### src/rtl/oled_pkg.sv
// Shared SSD1306 command constants, panel geometry and sequencer state encoding.
// Imported by the page streamer, the init sequencer and the SPI driver.
package oled_pkg;

    localparam logic [7:0] CMD_SET_PAGE = 8'hB0;
    localparam logic [7:0] CMD_COL_LO   = 8'h00;
    localparam logic [7:0] CMD_COL_HI   = 8'h10;

    localparam int OLED_COLS  = 128;
    localparam int OLED_PAGES = 8;

    typedef enum logic [2:0] {
        ST_IDLE,
        ST_CMD_PG,
        ST_CMD_CL,
        ST_CMD_CH,
        ST_RD,
        ST_WT,
        ST_SEND,
        ST_DONE
    } oled_state_t;

endpackage

### src/rtl/oled_page_streamer.sv
// Framebuffer-to-SPI byte streamer: per page, 3 addressing commands (dc=0) then COLS pixel bytes (dc=1).
// Latency: command bytes >=1 cycle each, data bytes >=3 cycles each (read, wait, send); frame_done 1 cycle after last data handshake.
// Backpressure: byte_valid/data/dc registered and held until byte_ready; stalls indefinitely. OLED_STREAM_CONT_EN: continuous refresh.
module oled_page_streamer
    import oled_pkg::*;
#(
    parameter int COLS       = OLED_COLS,
    parameter int PAGES      = OLED_PAGES,
    parameter int COL_OFFSET = 0,
    parameter int AW         = 10
) (
    input  logic          clk,
    input  logic          rst_n,
    input  logic          start,
    output logic          busy,
    output logic          frame_done,
    output logic          fb_rd_en,
    output logic [AW-1:0] fb_addr,
    input  logic [7:0]    fb_rdata,
    output logic          byte_valid,
    output logic [7:0]    byte_data,
    output logic          byte_dc,
    input  logic          byte_ready
);

    localparam int CW = $clog2(COLS);
    localparam int PW = $clog2(PAGES);

    localparam logic [CW-1:0] COL_LAST    = CW'(COLS - 1);
    localparam logic [PW-1:0] PAGE_LAST   = PW'(PAGES - 1);
    localparam logic [7:0]    COL_LO_BYTE = CMD_COL_LO | 8'(COL_OFFSET & 15);
    localparam logic [7:0]    COL_HI_BYTE = CMD_COL_HI | 8'(COL_OFFSET >> 4);

    oled_state_t   state;
    logic [CW-1:0] col;
    logic [PW-1:0] page;
    logic          xfer;

    assign xfer = byte_valid && byte_ready;

    // Constant multiplier; reduces to a shift when COLS is a power of two.
    function automatic logic [AW-1:0] pix_addr(input logic [PW-1:0] p, input logic [CW-1:0] c);
        return AW'(p) * AW'(COLS) + AW'(c);
    endfunction

    always_ff @(posedge clk) begin
        if (!rst_n) begin
            state      <= ST_IDLE;
            col        <= '0;
            page       <= '0;
            busy       <= 1'b0;
            frame_done <= 1'b0;
            fb_rd_en   <= 1'b0;
            fb_addr    <= '0;
            byte_valid <= 1'b0;
            byte_data  <= 8'h00;
            byte_dc    <= 1'b0;
        end else begin
            frame_done <= 1'b0;
            fb_rd_en   <= 1'b0;
            case (state)
                ST_IDLE: begin
                    if (start) begin
                        page       <= '0;
                        col        <= '0;
                        busy       <= 1'b1;
                        byte_valid <= 1'b1;
                        byte_dc    <= 1'b0;
                        byte_data  <= CMD_SET_PAGE;
                        state      <= ST_CMD_PG;
                    end
                end
                ST_CMD_PG: begin
                    if (xfer) begin
                        byte_data <= COL_LO_BYTE;
                        state     <= ST_CMD_CL;
                    end
                end
                ST_CMD_CL: begin
                    if (xfer) begin
                        byte_data <= COL_HI_BYTE;
                        state     <= ST_CMD_CH;
                    end
                end
                ST_CMD_CH: begin
                    if (xfer) begin
                        byte_valid <= 1'b0;
                        col        <= '0;
                        fb_rd_en   <= 1'b1;
                        fb_addr    <= pix_addr(page, '0);
                        state      <= ST_RD;
                    end
                end
                ST_RD: begin
                    state <= ST_WT;
                end
                ST_WT: begin
                    byte_data  <= fb_rdata;
                    byte_dc    <= 1'b1;
                    byte_valid <= 1'b1;
                    state      <= ST_SEND;
                end
                ST_SEND: begin
                    if (xfer) begin
                        if (col != COL_LAST) begin
                            col        <= col + 1'b1;
                            fb_rd_en   <= 1'b1;
                            fb_addr    <= pix_addr(page, col + 1'b1);
                            byte_valid <= 1'b0;
                            state      <= ST_RD;
                        end else if (page != PAGE_LAST) begin
                            page      <= page + 1'b1;
                            byte_data <= CMD_SET_PAGE | 8'(page + 1'b1);
                            byte_dc   <= 1'b0;
                            state     <= ST_CMD_PG;
                        end else begin
                            byte_valid <= 1'b0;
                            byte_dc    <= 1'b0;
                            frame_done <= 1'b1;
                            state      <= ST_DONE;
                        end
                    end
                end
                ST_DONE: begin
`ifdef OLED_STREAM_CONT_EN
                    page       <= '0;
                    byte_valid <= 1'b1;
                    byte_dc    <= 1'b0;
                    byte_data  <= CMD_SET_PAGE;
                    state      <= ST_CMD_PG;
`else
                    busy  <= 1'b0;
                    state <= ST_IDLE;
`endif
                end
                default: state <= ST_IDLE;
            endcase
        end
    end

endmodule

### config.mk
export PLATFORM = asap7
export DESIGN_NAME = oled_page_streamer
export DESIGN_NICKNAME = d
export VERILOG_FILES = /design/src/rtl/oled_pkg.sv /design/src/rtl/oled_page_streamer.sv
export SDC_FILE = /design/constraint.sdc
export NUM_CORES = 1
export LEC_CHECK = 0
export ABC_AREA = 1
export BUFFER_PORTS_ARGS = -buffer_cell BUFx2_ASAP7_75t_R
export CORE_MARGIN = 2
export CORE_UTILIZATION = 50
export CORNER = BC
export CTS_CLUSTER_DIAMETER = 25
export CTS_CLUSTER_SIZE = 20
export DETAILED_ROUTE_END_ITERATION = 8
export PLACE_DENSITY = 0.72
export SLEW_MARGIN = 25
export SYNTH_ARGS = -nofsm -noshare
export SYNTH_HDL_FRONTEND = slang
export SYNTH_SLANG_ARGS = --single-unit
### constraint.sdc
# times in ps, capacitances in fF
create_clock -name clk -period 240 [get_ports clk]
set_input_delay 12 -clock clk [delete_from_list [all_inputs] [get_ports clk]]
set_output_delay 12 -clock clk [all_outputs]
set_load 1 [all_outputs]
==> impl_metrics.toml <==
[critical_path]
crit_arrival_ps = 247
start_kind = "register"
cp_cell_sequence = "BUFx3, NAND2x1, INVx1, NOR3x1, INVx1, NAND3x2, OAI21x1, AOI21x1"
slowest_delay_ps = 58
reg2reg_depth = 8
cp_common_cell = "INVx1"
slowest_stage = "DFFHQNx1"
worstSetupStartpoint = "state[1]"
rrSetupSlack_ps = 20
r2r-end = "byte_data[3]"
endpoint_kind = "register"
rr_startpoint = "state[1]"
worstPathRequired_ps = 267
path_max_fanout = 8
path_class = "register to register"

[global_route]
overflow = 0
grt_pass1_vias = 2198
grt_pass1_wl_um = 1042
grt_start_max_net_pins = 22
track_usage_pct = 5.227

[clocking]
postCtsSetupRepairBufs = 0
cts_max_level = 2
cts.clk_slew.worst_paths_ps = 24
root_buffer = "BUFx2"
numCtsBuffers = 5
cts_tree = "built"
cts_buffer_depth = 2
clock_latency_ps = 40
cts_sinks = 36

[sta]
final-hold-violation-count = 0
rsz0062_at_grt = "no"
clock-skew-final_ps = 4.129
final.setup.tns_ps = 0
max_freq_mhz = 4546
fin_crit_sh_pct = 91.66
finalCriticalPeriod_ps = 220.0
drv_slew = 0
setup_viol_count_final = 0
whs_ps = 1.925
relSlewSlack_pct = 74.43
worstMarginPinSlew_ps = 81.81

[cells_and_area]
multi_input_area_um2 = 20.41
fill_cells = 370
drive_gt1_share_pct = 25.37
fin_cells = 395
postLayoutCellArea_um2 = 39.85
antennaDiodeCount = 0
seqCellArea_um2 = 10.50
nets = 346
final_util_pct = 59.93
area_delta_synth_final_pct = 15.80

[power]
leakage_nw = 24.03
powerDensity_mw_per_mm2 = 23500
ir_drop_mv = 6.773

[yosys]
synth-seq-cells = 36
synth_top_cell_by_area = "DFFHQNx1"
ys_types = 27
synth.area.top_cells = "DFFHQNx1, AOI21x1, NAND2x1, OAI21x1, INVx1"
syn_area_per_cell_um2 = 0.1207
synth_top_area_share_pct = 30.51
syn_inst = 285
netlist_area_um2 = 34.41
ys_top_cells_by_count = "INVx1, NAND2x1, DFFHQNx1"
ys_warn_count = 1
yosysSeqAreaShare_pct = 30.51
yosys.cell_count.top_type = "INVx1"
ys_async_sr_fraction_pct = 0
ys.flop_type = "DFFHQNx1"
syn_nets = 297

[route]
dr_wl_m4_um = 48
drt-m2-wl_um = 281
vias_per_cell = 5.932
routed_wl_um = 631
wire_per_inst_um = 1.597
drcViolationCount = 0
m3_length_um = 285
firstDrtPassIters = 2
vias = 2343
ant_nets = 0
drtIter0Drc = 58

[place]
hpwlAfterDp_um = 508.7
gp_congestion = 0.5387
placed_area_um2 = 38.67
placed_cells = 381
io_buffers = 34

[floorplan]
core_area_um2 = 66.48
die_h_um = 12.30
row_count = 30
start_util_pct = 51.75
dieArea_um2 = 151.2
ios = 35
die_width_um = 12.30

[outcome]
status = "finished clean"

[min_path]
whs_path_depth = 4
hold_path_class = "input port to register"
min-delay-start = "rst_n"
worst_hold_path.endpoint = "page[2]"

[job]
maxCapViolations = 0
==> worst max-delay path, delay by kind of cell (launching register included) <==
family	cells	cell delay (ps)
AND/OR/NAND/NOR	3	61
AO/OA/AOI/OAI	2	22
buffers and inverters	3	65
flip-flops	1	58
==> per-stage QoR <==
stage | setup WS [ps] | power, mW
2_1_floorplan | 45.29 | 0.7402
3_3_place_gp | 27.82 | 0.7968
3_5_place_dp | 24.88 | 0.8006
4_1_cts | 20.25 | 0.9403
5_1_grt | 12.31 | 0.9689
6_report | 20.01 | 0.9362
==> metal layers <==
| layer | vias to the layer above | part of all wire [%] | GRT usage (%) |
|---|---|---|---|
| M7 | - | 0 | 0 |
| M6 | 0 | 0 | 0 |
| M5 | 0 | 2.2 | 1.328 |
| M4 | 20 | 7.6 | 2.195 |
| M3 | 74 | 45 | 9.620 |
| M2 | 1259 | 45 | 12.32 |
| M1 | 990 | - | - |
==> registers in the layout (all words and copies together), names as in the netlist <==
signal,count
byte_dc,1
page,3
byte_valid,1
col,7
state,3
busy,1
frame_done,1
fb_rd_en,1
byte_data,8
fb_addr,10
==> worst max path at each step <==
stage,slack [ps],depth (start not counted),endpoint
3_3_place_gp,28,8,fb_addr[7]
2_1_floorplan,45,9,fb_addr[7]
4_1_cts,20,8,byte_data[3]
6_report,20,8,byte_data[3]
3_5_place_dp,25,8,byte_data[7]
5_1_grt,12,8,byte_data[1]
==> layout by cell type, fill, tap and decap left out <==
master,n
INVx1,52
NOR3x1,4
AND4x1,1
XOR2x2,1
NAND2x1,42
BUFx3,10
NOR2x2,5
OR4x1,1
OA21x2,1
INVx3,1
NAND3x1,14
INVx4,1
AOI21x1,34
AOI211x1,1
AND3x2,2
AND3x1,5
NAND3x2,1
OAI22x1,1
DFFHQNx1,36
AND2x4,1
NAND2x2,6
BUFx2,46
NOR2x1,23
BUFx12,1
AND2x2,4
AO21x1,5
OAI21x1,31
INVx2,5
==> layout make-up <==
| class | instances | share of cell area [%] |
|---|---|---|
| multi-input cells | 183 | 51.23 |
| flip-flops and latches | 36 | 26.34 |
| repair buffers | 50 | 9.513 |
| inverters | 58 | 6.659 |
| well taps | 60 | 4.391 |
| clock buffers | 7 | 1.683 |
| clock inverters | 1 | 0.1829 |
==> cell families (layout without fill, tap and decap cells) <==
kind of cell	after synthesis	count (layout)	share of synthesized area, %
compound gates	73	73	24.53
xor+xnor	1	1	0.4661
buf+inv	66	116	10.17
flops	36	36	30.51
simple gates	109	109	34.32
==> timing repair <==
item,CTS,global route
hold buffers,6,0
endpoints found under the setup margin,0,0
endpoints found under the hold margin,8,0
resized for setup,0,0
==> report_power, final <==
part | switching [mW] | internal (mW)
Sequential | 0.0255 | 0.266
Clock | 0.0798 | 0.0638
Combinational | 0.341 | 0.161
No activity file was read; power rests on OpenSTA's default activity.
